<file path="config.mk">
export PLATFORM = ihp-sg13g2
export DESIGN_NAME = stream_packet_arbiter
export DESIGN_NICKNAME = d
export VERILOG_FILES = /design/src/rtl/stream_packet_arbiter.sv
export SDC_FILE = /design/constraint.sdc
export NUM_CORES = 1
export LEC_CHECK = 0
export ABC_AREA = 1
export BUFFER_PORTS_ARGS = -buffer_cell sg13g2_buf_2
export CAP_MARGIN = 20
export CORE_AREA = 25 25 96 99
export CTS_BUF_LIST = sg13g2_buf_2 sg13g2_buf_4 sg13g2_buf_8
export CTS_CLUSTER_DIAMETER = 100
export DETAILED_ROUTE_END_ITERATION = 10
export DIE_AREA = 0 0 121 124
export SLEW_MARGIN = 0
export SYNTH_ARGS = -nofsm -noshare
export SYNTH_HDL_FRONTEND = slang
export SYNTH_SLANG_ARGS = --single-unit
</file>
<file path="constraint.sdc">
create_clock -name sys_clk -period 1.07 [get_ports sys_clk]
set_input_delay 0.214 -clock sys_clk [delete_from_list [all_inputs] [get_ports sys_clk]]
set_output_delay 0.214 -clock sys_clk [all_outputs]
set_load 0.01 [all_outputs]
</file>
<file path="src/rtl/stream_packet_arbiter.sv">
// stream_packet_arbiter
//   Packet-level round-robin arbiter: NUM_PORTS valid/ready/last byte streams
//   share one registered output stream. A granted port keeps the output until
//   its last beat has been forwarded, so packets never interleave.
//   Optional feature macro: STREAM_ARB_PKTCNT_EN adds a 16-bit wrapping
//   pkt_count output counting packets accepted downstream.
module stream_packet_arbiter #(
    parameter int NUM_PORTS  = 4,
    parameter int DATA_WIDTH = 8,
    localparam int GW        = (NUM_PORTS > 1) ? $clog2(NUM_PORTS) : 1
) (
    input  logic                            sys_clk,
    input  logic                            sys_rst_n,
    input  logic [NUM_PORTS-1:0]            sink_valid,
    input  logic [NUM_PORTS-1:0]            sink_last,
    input  logic [NUM_PORTS*DATA_WIDTH-1:0] sink_data,
    output logic [NUM_PORTS-1:0]            sink_ready,
    output logic                            source_valid,
    output logic                            source_last,
    output logic [DATA_WIDTH-1:0]           source_data,
    input  logic                            source_ready,
`ifdef STREAM_ARB_PKTCNT_EN
    output logic [15:0]                     pkt_count,
`endif
    output logic [GW-1:0]                   grant_id,
    output logic                            busy
);

    localparam logic [0:0] ST_IDLE   = 1'b0;
    localparam logic [0:0] ST_LOCKED = 1'b1;

    logic [0:0]            state;
    logic [GW-1:0]         last_grant;
    logic [GW-1:0]         next_grant;
    logic                  any_req;
    logic                  out_free;
    logic                  xfer;
    logic                  sel_valid;
    logic                  sel_last;
    logic [DATA_WIDTH-1:0] sel_data;

    // The output register can take a new beat when empty or draining this cycle.
    assign out_free = !source_valid || source_ready;
    assign xfer     = (state == ST_LOCKED) && sel_valid && out_free;
    assign busy     = (state == ST_LOCKED);

    // Round-robin pick: lowest circular distance from last_grant+1 wins.
    // Scanning from the farthest distance down lets the nearest request overwrite.
    always_comb begin
        next_grant = last_grant;
        any_req    = 1'b0;
        for (int k = NUM_PORTS; k >= 1; k--) begin
            for (int i = 0; i < NUM_PORTS; i++) begin
                if ((((int'(last_grant) + k) % NUM_PORTS) == i) && sink_valid[i]) begin
                    next_grant = GW'(i);
                    any_req    = 1'b1;
                end
            end
        end
    end

    // Select the granted port's beat for the output register.
    always_comb begin
        sel_valid = 1'b0;
        sel_last  = 1'b0;
        sel_data  = '0;
        for (int i = 0; i < NUM_PORTS; i++) begin
            if (grant_id == GW'(i)) begin
                sel_valid = sink_valid[i];
                sel_last  = sink_last[i];
                sel_data  = sink_data[i*DATA_WIDTH +: DATA_WIDTH];
            end
        end
    end

    // Only the locked port sees ready; the IDLE arbitration cycle never transfers.
    always_comb begin
        sink_ready = '0;
        for (int i = 0; i < NUM_PORTS; i++) begin
            sink_ready[i] = (state == ST_LOCKED) && (grant_id == GW'(i)) && out_free;
        end
    end

    // Arbitration FSM: grant in IDLE, release after the granted last beat.
    always_ff @(posedge sys_clk or negedge sys_rst_n) begin
        if (!sys_rst_n) begin
            state      <= ST_IDLE;
            grant_id   <= '0;
            last_grant <= GW'(NUM_PORTS - 1);
        end else begin
            case (state)
                ST_IDLE: begin
                    if (any_req) begin
                        grant_id <= next_grant;
                        state    <= ST_LOCKED;
                    end
                end
                ST_LOCKED: begin
                    if (xfer && sel_last) begin
                        last_grant <= grant_id;
                        state      <= ST_IDLE;
                    end
                end
                default: state <= ST_IDLE;
            endcase
        end
    end

    // Single-stage output register; holds data/last while stalled downstream.
    always_ff @(posedge sys_clk or negedge sys_rst_n) begin
        if (!sys_rst_n) begin
            source_valid <= 1'b0;
            source_last  <= 1'b0;
            source_data  <= '0;
        end else if (xfer) begin
            source_valid <= 1'b1;
            source_last  <= sel_last;
            source_data  <= sel_data;
        end else if (source_ready) begin
            source_valid <= 1'b0;
        end
    end

`ifdef STREAM_ARB_PKTCNT_EN
    // Count packets whose last beat is accepted downstream; wraps at 16 bits.
    always_ff @(posedge sys_clk or negedge sys_rst_n) begin
        if (!sys_rst_n) begin
            pkt_count <= 16'd0;
        end else if (source_valid && source_ready && source_last) begin
            pkt_count <= pkt_count + 16'd1;
        end
    end
`endif

endmodule

</file>
==> metrics.yaml, run 1 <==
status: "complete, no violations"
first_pass_iters: 4
synth_nets: 167
path_clk_slew_ns: 0.04
drv_cap: 0
syn_area_per_cell_um2: 13.6
hold_viol_final: 0
synth.distinct_cells: 23
ys_seq_area_share_pct: 43.5
utilization_pct: 46.9
yosysTopAreaCell: "dfrbpq_1"
period_needed_ns: 1.02
place_congestion: 0.568
coreArea_um2: 5070
cts_tree: "done"
path_class: "reg -> out"
powerDensity_nw_per_um2: 1240
hold_class: "in -> reg"
synth.area.top_cells: "dfrbpq_1, nand2_1, a22oi_1, a21oi_1, nor2_1"
slew_viol_final: 0
relSlewSlack_pct: 93.7
dpl.cell_count: 189
vdd_drop_max_mv: 11.8
route.metal3.wl_mm: 2.02
ys_ff_latch: 15
wl_per_cell_um: 26.2
final_cells: 199
htreeDepth: 2
n_antenna_cell: 0
drt-metal2-wl_mm: 3.09
die_x_um: 121
first_iter_violations: 44
clock_latency_ns: 0.18
nNetsFinal: 243
synth_flop_cell: "dfrbpq_1"
critical_path.cell_chain: "nor2_2 > buf_2 > nor2b_1 > buf_2"
pre_cts_slack_ns: 0.0186
grt_max_degree: 9
hpwlAfterDp_mm: 4.50
grt_pass1_wl_mm: 7.93
required_ns: 0.86
drc: 0
p_leak_nw: 178
crit_arrival_ns: 0.80
setup_violations: 0
cpMostUsedCell: "buf_2"
cts_hold_buf: 0
total_power_mw: 2.96
drv_fanout: 0
cts_buffers: 5
cp_max_fo: 7
cts_buffer_depth: 2
fp.dieH_um: 124
wl_metal4_um: 104
grt_usage_pct: 4.87
grt-ovfl-total: 0
viasPerCell: 5.44
n_fill_cell: 331
rows: 19
clkSinkCount: 15
worst_setup_path_end_kind: "output port"
max_stage_delay_ns: 0.23
syn_inst: 124
postLayoutCellArea_um2: 2380
drive_above_1_share_pct: 40.7
start_util_pct: 33.4
io_buffers: 59
drt_wl_total_mm: 5.21
yosysWarnings: 1
slowest_stage: "dfrbpq_2"
postRouteAntennaNets: 0
syn-cell-area_um2: 1690
yosysMostFrequentCell: "nand2_1"
worstMarginPinSlew_ns: 0.159
fin_crit_sh_pct: 95.0
place_area_um2: 2250
fmax_ghz: 0.983
area_growth_pct: 40.6
pin_count: 60
dr_total_vias: 1082
cts-root-buf: "buf_4"
fin_skew_ns: 0.00125
synth_top_area_share_pct: 43.5
grt_pass1_vias: 1135
cp-start-kind: "flip-flop"
synthTopCellsByCount: "nand2_1, dfrbpq_1, a22oi_1"
rsz0062_at_grt: "yes"
nWellTaps: 0
antenna_found_initial: 0
setup_ws_ns: 0.0532
dieArea_um2: 15000
-- through the flow --
stage / setup TNS [ns] / hold WS, ns
finish: 0 / 0.270
global route: -0.0166 / 0.273
CTS: 0 / 0.253
detailed placement: 0 / 0.291
global placement: 0 / 0.289
floorplan: 0 / 0.286
-- cell type report --
class / count / area, um2 / share of cell area [%]
multi-input cells: 94 / 842 / 35.4
flip-flops and latches: 15 / 738 / 31.1
repair buffers: 72 / 644 / 27.1
inverters: 12 / 74.4 / 3.13
clock buffers: 5 / 72.6 / 3.05
clock inverters: 1 / 5.44 / 0.229
-- path summary, 6_finish.rpt --
path,startpoint,endpoint,slack [ns],cells after the start
worst max-delay path,grant_id[0],sink_ready[0],0.05,4
min in group asynchronous,sys_rst_n,source_data[2],0.29,1
worst max register to register,grant_id[1],source_data[0],0.10,7
worst min-delay path,source_ready,source_valid,0.27,3
max in group asynchronous,sys_rst_n,grant_id[1],0.58,2
worst min register to register,source_last,source_last,0.30,2
-- kinds of logic after synthesis --
| family | synth area share (%) |
|---|---|
| flip-flops | 43.5 |
| AND/OR/NAND/NOR | 32.2 |
| buffers and inverters | 7.08 |
| AO/OA/AOI/OAI | 17.2 |
-- critical path: cells and delay by family, from the launching register on --
kind | cells | cell delay [ns]
simple gates | 2 | 0.18
buf+inv | 2 | 0.21
flops | 1 | 0.23
-- flip-flops by register name (all words and copies together), names as in the netlist --
| signal | count |
|---|---|
| source_data | 8 |
| source_last | 1 |
| source_valid | 1 |
| last_grant | 2 |
| busy | 1 |
| grant_id | 2 |
-- routing by layer --
| layer | global-route usage [%] | share of wire [%] |
|---|---|---|
| Metal5 | 0 | 0 |
| Metal4 | 0 | 2.0 |
| Metal3 | 6.91 | 39 |
| Metal2 | 13.2 | 59 |
-- report_power, final --
group / internal, mW / switching (mW) / total, mW
Combinational: 0.612 / 0.752 / 1.36
Clock: 0.174 / 0.131 / 0.305
Sequential: 1.15 / 0.139 / 1.29
-- cells in the final DEF (no fill, tap or decap), types with 2 or more instances in the layout --
| cell type | instances |
|---|---|
| buf_2 | 63 |
| nand2_1 | 26 |
| a22oi_1 | 14 |
| dfrbpq_1 | 13 |
| inv_1 | 10 |
| nor2_1 | 10 |
| a21oi_1 | 8 |
| buf_1 | 8 |
| nand3_1 | 7 |
| and2_1 | 6 |
| buf_4 | 6 |
| o21ai_1 | 5 |
| nor2b_1 | 4 |
| nor2_2 | 3 |
| inv_2 | 2 |
| nand2_2 | 2 |
| nand2b_1 | 2 |
| nand4_1 | 2 |
| dfrbpq_2 | 2 |
-- what timing repair did --
item,CTS,global route
pin swaps,0,1
endpoints found under the setup margin,4,10
gates resized for setup,2,4
setup buffers,0,4
Power figures use the tool's default switching activity.
==> run 2: changes to the inputs <==
--- a/config.mk
+++ b/config.mk
@@ -8,11 +8,14 @@
 export ABC_AREA = 1
 export BUFFER_PORTS_ARGS = -buffer_cell sg13g2_buf_2
 export CAP_MARGIN = 20
-export CORE_AREA = 25 25 96 99
+export CELL_PAD_IN_SITES_DETAIL_PLACEMENT = 0
+export CELL_PAD_IN_SITES_GLOBAL_PLACEMENT = 1
+export CORE_AREA = 25 25 98 101
 export CTS_BUF_LIST = sg13g2_buf_2 sg13g2_buf_4 sg13g2_buf_8
 export CTS_CLUSTER_DIAMETER = 100
 export DETAILED_ROUTE_END_ITERATION = 10
-export DIE_AREA = 0 0 121 124
+export DIE_AREA = 0 0 123 126
+export PLACE_DENSITY_LB_ADDON = 0.1
 export SLEW_MARGIN = 0
 export SYNTH_ARGS = -nofsm -noshare
 export SYNTH_HDL_FRONTEND = slang
==> run 2 against run 1 <==
  * Combinational power about the same
  * Routed wire length increased by 3.0%
  * Power increased by 0.17%
  * Register-to-register slack about the same
  * Global-route usage decreased by 0.12 points
  * Non-clock buffer count decreased by 1
  * Clock skew increased by 0.0017 ns
  * Cell count decreased by 0.50%
  * Flip-flop and latch count unchanged
  * Design area unchanged
  * Highest routed layer unchanged
==> metrics.yaml, run 2 (same netlist as run 1, synthesis figures left out) <==
hold_class: "in -> reg"
rsz0062_at_grt: "yes"
drv_fanout: 0
cp-start-kind: "flip-flop"
pin_count: 60
fmax_ghz: 0.975
slew_viol_final: 0
nWellTaps: 0
clock_latency_ns: 0.18
rows: 19
grt_pass1_wl_mm: 7.91
hpwlAfterDp_mm: 4.52
setup_ws_ns: 0.0444
die_x_um: 123
status: "complete, no violations"
cts_buffers: 5
utilization_pct: 45.7
relSlewSlack_pct: 93.4
coreArea_um2: 5210
area_growth_pct: 40.6
postRouteAntennaNets: 0
intPower_mw: 1.95
top_regs: "source_data x8, grant_id x2, last_grant x2"
p_leak_nw: 188
n_fill_cell: 340
setup_violations: 0
dieArea_um2: 15500
cts-root-buf: "buf_4"
final_cell_mix: "buf_2, nand2_1, a22oi_1"
p_seq_share_pct: 43.6
io_buffers: 59
fin_skew_ns: 0.00291
regMostFlops: "source_data"
vdd_drop_max_mv: 10.5
worst_setup_path_end_kind: "output port"
cts_hold_buf: 0
wl_per_cell_um: 27.1
cts_tree: "done"
period_needed_ns: 1.03
pre_cts_slack_ns: 0.0105
place_congestion: 0.604
clkSinkCount: 15
cp_max_fo: 7
drive_above_1_share_pct: 40.9
first_iter_violations: 57
required_ns: 0.86
viasPerCell: 5.52
combPwrFrac_pct: 46.1
dr_total_vias: 1092
drt_wl_total_mm: 5.37
fp.dieH_um: 126
drv_cap: 0
cts_buffer_depth: 2
postLayoutCellArea_um2: 2380
hold_ws_ns: 0.246
first_pass_iters: 6
drc: 0
grt_pass1_vias: 1203
p_sw_share_pct: 34.2
grt_max_degree: 9
path_class: "reg -> out"
place_area_um2: 2250
fin_crit_sh_pct: 95.9
antenna_found_initial: 0
grt-ovfl-total: 0
worstMarginPinSlew_ns: 0.166
hold_viol_final: 0
nNetsFinal: 242
n_antenna_cell: 0
grt_usage_pct: 4.75
path_clk_slew_ns: 0.04
p_sw_mw: 1.01
powerDensity_nw_per_um2: 1250
largest_reg_flops: 8
p_clk_share_pct: 10.4
layout.cells.most_common: "buf_2"
crit_arrival_ns: 0.81
start_util_pct: 32.5
htreeDepth: 2
## run 2: cell types whose count changed in the layout (fill, tap and decap cells not counted)
cell,previous run,this run
buf_1,8,6
buf_2,63,62
buf_4,6,8
a21oi_2,1,0
a21oi_1,8,9
## run 2: layout make-up
type                    count  area (um2)  share of cell area (%)
clock buffers               5        72.6                    3.05
repair buffers             71         650                    27.3
clock inverters             1        5.44                   0.229
flip-flops and latches     15         738                    31.1
inverters                  12        74.4                    3.13
multi-input cells          94         836                    35.2
## run 2: power by group through the flow
| stage | clock network, mW | registers, mW | logic (mW) |
|---|---|---|---|
| finish | 0.307 | 1.29 | 1.37 |
| global route | 0.338 | 1.32 | 1.56 |
| CTS | 0.314 | 1.30 | 1.33 |
| detailed placement | 0 | 1.30 | 1.32 |
| global placement | 0 | 1.29 | 1.29 |
| floorplan | 0 | 1.31 | 0.792 |
## run 2: routing by layer
layer   part of all wire [%]  up-vias  routed length (um)  track usage [%]
Metal5                     0        -                   0                0
Metal4                  0.43        0                  23                0
Metal3                    50       10                2680             8.45
Metal2                    50      506                2660             10.8
Metal1                     -      576                   -                -
## run 2: timing repair
action                                  4_1_cts  5_1_grt
gates resized for setup                       3        4
endpoints found under the setup margin        5       12
setup buffers                                 0        3
endpoints found under the hold margin         0        0
## run 2: path summary, 6_finish.rpt
check                          startpoint        endpoint  slack (ns)  cells after the start
max in group asynchronous       sys_rst_n  source_data[1]        0.59                      2
max reg2reg                   grant_id[1]  source_data[5]        0.10                      7
min in group asynchronous       sys_rst_n   last_grant[0]        0.28                      1
min reg2reg                source_data[3]  source_data[3]        0.31                      2
max                           grant_id[0]   sink_ready[0]        0.04                      4
min                          source_ready    source_valid        0.25                      3
## run 2: stage by stage
step / power, mW / std cells / TNS, ns
floorplan: 2.10 / 124 / 0
global placement: 2.58 / 189 / 0
detailed placement: 2.62 / 189 / 0
CTS: 2.94 / 195 / 0
global route: 3.22 / 198 / -0.0544
finish: 2.96 / 198 / 0
## run 2: worst max-delay path: stages (launching register included)
cell	delay, ns
dfrbpq_2	0.23
nor2_2	0.08
buf_4	0.12
nor2b_1	0.10
buf_2	0.10
==> run 3: changes to the inputs <==
--- a/config.mk
+++ b/config.mk
@@ -5,16 +5,15 @@
 export SDC_FILE = /design/constraint.sdc
 export NUM_CORES = 1
 export LEC_CHECK = 0
-export ABC_AREA = 1
 export BUFFER_PORTS_ARGS = -buffer_cell sg13g2_buf_2
 export CAP_MARGIN = 20
 export CELL_PAD_IN_SITES_DETAIL_PLACEMENT = 0
 export CELL_PAD_IN_SITES_GLOBAL_PLACEMENT = 1
-export CORE_AREA = 25 25 98 101
+export CORE_AREA = 20 20 89 92
 export CTS_BUF_LIST = sg13g2_buf_2 sg13g2_buf_4 sg13g2_buf_8
 export CTS_CLUSTER_DIAMETER = 100
 export DETAILED_ROUTE_END_ITERATION = 10
-export DIE_AREA = 0 0 123 126
+export DIE_AREA = 0 0 109 112
 export PLACE_DENSITY_LB_ADDON = 0.1
 export SLEW_MARGIN = 0
 export SYNTH_ARGS = -nofsm -noshare
==> run 3 against run 2 <==
  * Routed wire length is 18% lower
  * First-iteration DRC count is 44% lower
  * Core utilization increased by 4.6 points
  * Synthesized area decreased by 1.7%
  * Critical path type is now reg -> reg
==> metrics.yaml, run 3 <==
pin_count: 60
rr_startpoint: "grant_id[0]"
synth_flop_cell: "dfrbpq_1"
place_congestion: 0.575
drv_cap: 0
nNetsFinal: 191
syn_area_per_cell_um2: 23.1
path_clk_slew_ns: 0.05
regMostFlops: "source_data"
wl_per_cell_um: 30.1
final_cells: 147
layout.cells.most_common: "buf_2"
p_sw_mw: 0.853
rsz0062_at_grt: "no"
worstMarginPinSlew_ns: 0.193
p_clk_share_pct: 7.3
n_antenna_cell: 0
io_buffers: 59
ys_seq_area_share_pct: 44.2
dr_total_vias: 830
hpwlAfterDp_mm: 3.72
yosys.area_share.simple_pct: 9.83
area_growth_pct: 41.3
period_needed_ns: 1.02
antenna_found_initial: 0
coreArea_um2: 4670
p_sw_share_pct: 27.7
grt-ovfl-total: 0
hold_ws_ns: 0.243
cts-root-buf: "buf_2"
grt_max_degree: 9
grt_pass1_wl_mm: 6.33
htreeDepth: 2
rrSetupSlack_ns: 0.05
cts_buffer_depth: 2
intPower_mw: 2.23
cts_tree: "done"
fin_crit_sh_pct: 95.5
crit_arrival_ns: 1.10
cp_max_fo: 4
path_class: "reg -> reg"
rows: 18
slew_viol_final: 0
yosysTopAreaCell: "dfrbpq_1"
synth_top_area_share_pct: 44.2
fin_tns_setup_ns: 0
relSlewSlack_pct: 92.3
synth-xor-area-share_pct: 0
p_seq_share_pct: 42.3
drt_wl_total_mm: 4.42
synth_mux_area_share_pct: 33.8
largest_reg_flops: 8
cp-start-kind: "flip-flop"
synth.area.top_cells: "dfrbpq_1, mux4_1, mux2_1, buf_8, nor2_1"
cts_hold_buf: 0
min-delay-start: "source_ready"
first_iter_violations: 32
synthTopCellsByCount: "dfrbpq_1, mux2_1, mux4_1"
ys_ff_latch: 15
status: "complete, no violations"
synth_comb_area_leader: "multiplexers"
grt_usage_pct: 5.10
ff2ff_path_depth: 5
nWellTaps: 0
dieArea_um2: 12200
fin_skew_ns: 0.00395
fp.dieH_um: 112
powerDensity_nw_per_um2: 1310
drv_fanout: 0
drive_above_1_share_pct: 53.1
pre_cts_slack_ns: 0.0177
synth_nets: 115
hold_end: "source_valid"
clock_latency_ns: 0.19
vdd_drop_max_mv: 11.5
setup_ws_ns: 0.0482
hold_path_depth: 3
multiInputGateArea_um2: 847
seq_area_um2: 740
combPwrFrac_pct: 50.4
worst_setup_path_end_kind: "flip-flop"
cts_buffers: 5
yosysWarnings: 1
final_cell_mix: "buf_2, dfrbpq_1, mux4_1, mux2_1, buf_1"
setup_violations: 0
synth-compound-area-share_pct: 6.55
yosysMostFrequentCell: "dfrbpq_1"
p_leak_nw: 160
hold_viol_final: 0
viasPerCell: 5.65
synth.distinct_cells: 20
fmax_ghz: 0.979
start_util_pct: 35.6
grt_pass1_vias: 886
r2r-end: "last_grant[0]"
drc: 0
syn-cell-area_um2: 1660
top_regs: "source_data x8, grant_id x2, last_grant x2"
clkSinkCount: 15
dpl.cell_count: 137
postRouteAntennaNets: 0
first_pass_iters: 4
n_fill_cell: 278
syn_inst: 72
hold_class: "in -> reg"
die_x_um: 109
required_ns: 1.15
-- run 3: cell count changes after synthesis, moves of 3 or more --
cell / delta
nand3_1: -5
mux2_1: +10
mux4_1: +10
a21oi_1: -6
inv_1: -7
nor2_2: -3
a22oi_1: -14
and2_1: -6
nor2_1: -5
nand2_1: -23
-- run 3: cells by family after synthesis --
logic type      Yosys count
flops                    15
buf+inv                   8
compound gates           10
simple gates             19
mux                      20
-- run 3: repair_timing --
action | CTS | global route
gates resized for setup | 6 | 6
setup endpoints to repair | 4 | 11
pin swaps | 0 | 1
setup buffers | 0 | 4
-- run 3: per-layer routing --
| metal | track usage (%) | vias up | wire [um] |
|---|---|---|---|
| Metal2 | 13.3 | 364 | 2450 |
| Metal5 | 0 | - | 0 |
| Metal4 | 0 | 0 | 86 |
| Metal3 | 7.90 | 23 | 1890 |
| Metal1 | - | 443 | - |
-- run 3: stage by stage --
step	cell area [um2]	utilization, %	power (mW)
after floorplan	1660	-	2.33
after global placement	2210	47.4	2.75
after detailed placement	2210	47.4	2.76
after CTS	2300	49.1	3.04
after global routing	2350	50.3	3.26
final	2350	50.3	3.08
-- run 3: layout make-up --
type / instances / area share [%]
timing repair buffer: 74 / 29.5
sequential: 15 / 31.5
clock inverter: 1 / 0.232
clock buffer: 5 / 1.93
multi-input combinational: 49 / 36.1
inverter: 3 / 0.696
-- run 3: critical path: stages (launching register included) --
cell and delay, ns:
dfrbpq_2 0.20, buf_1 0.09, buf_2 0.10, mux4_1 0.20, nor2b_2 0.15, mux2_1 0.18
-- run 3: how the worst max path moves through the flow --
stage                        startpoint        endpoint  slack (ns)  cells after the start
final                       grant_id[0]   last_grant[0]        0.05                      5
after floorplan             grant_id[1]  source_data[6]        0.06                      4
after CTS                   grant_id[0]   sink_ready[0]       0.001                      4
after global placement    sink_valid[3]   last_grant[1]        0.04                      5
after global routing        grant_id[1]   last_grant[0]       0.006                      4
after detailed placement  sink_valid[3]   last_grant[1]        0.02                      5
-- run 3: power groups by stage --
stage / clock network, mW / registers (mW) / logic, mW
after CTS: 0.228 / 1.31 / 1.50
after global routing: 0.257 / 1.33 / 1.67
final: 0.224 / 1.30 / 1.55
after global placement: 0 / 1.31 / 1.44
after detailed placement: 0 / 1.31 / 1.46
after floorplan: 0 / 1.32 / 1.01
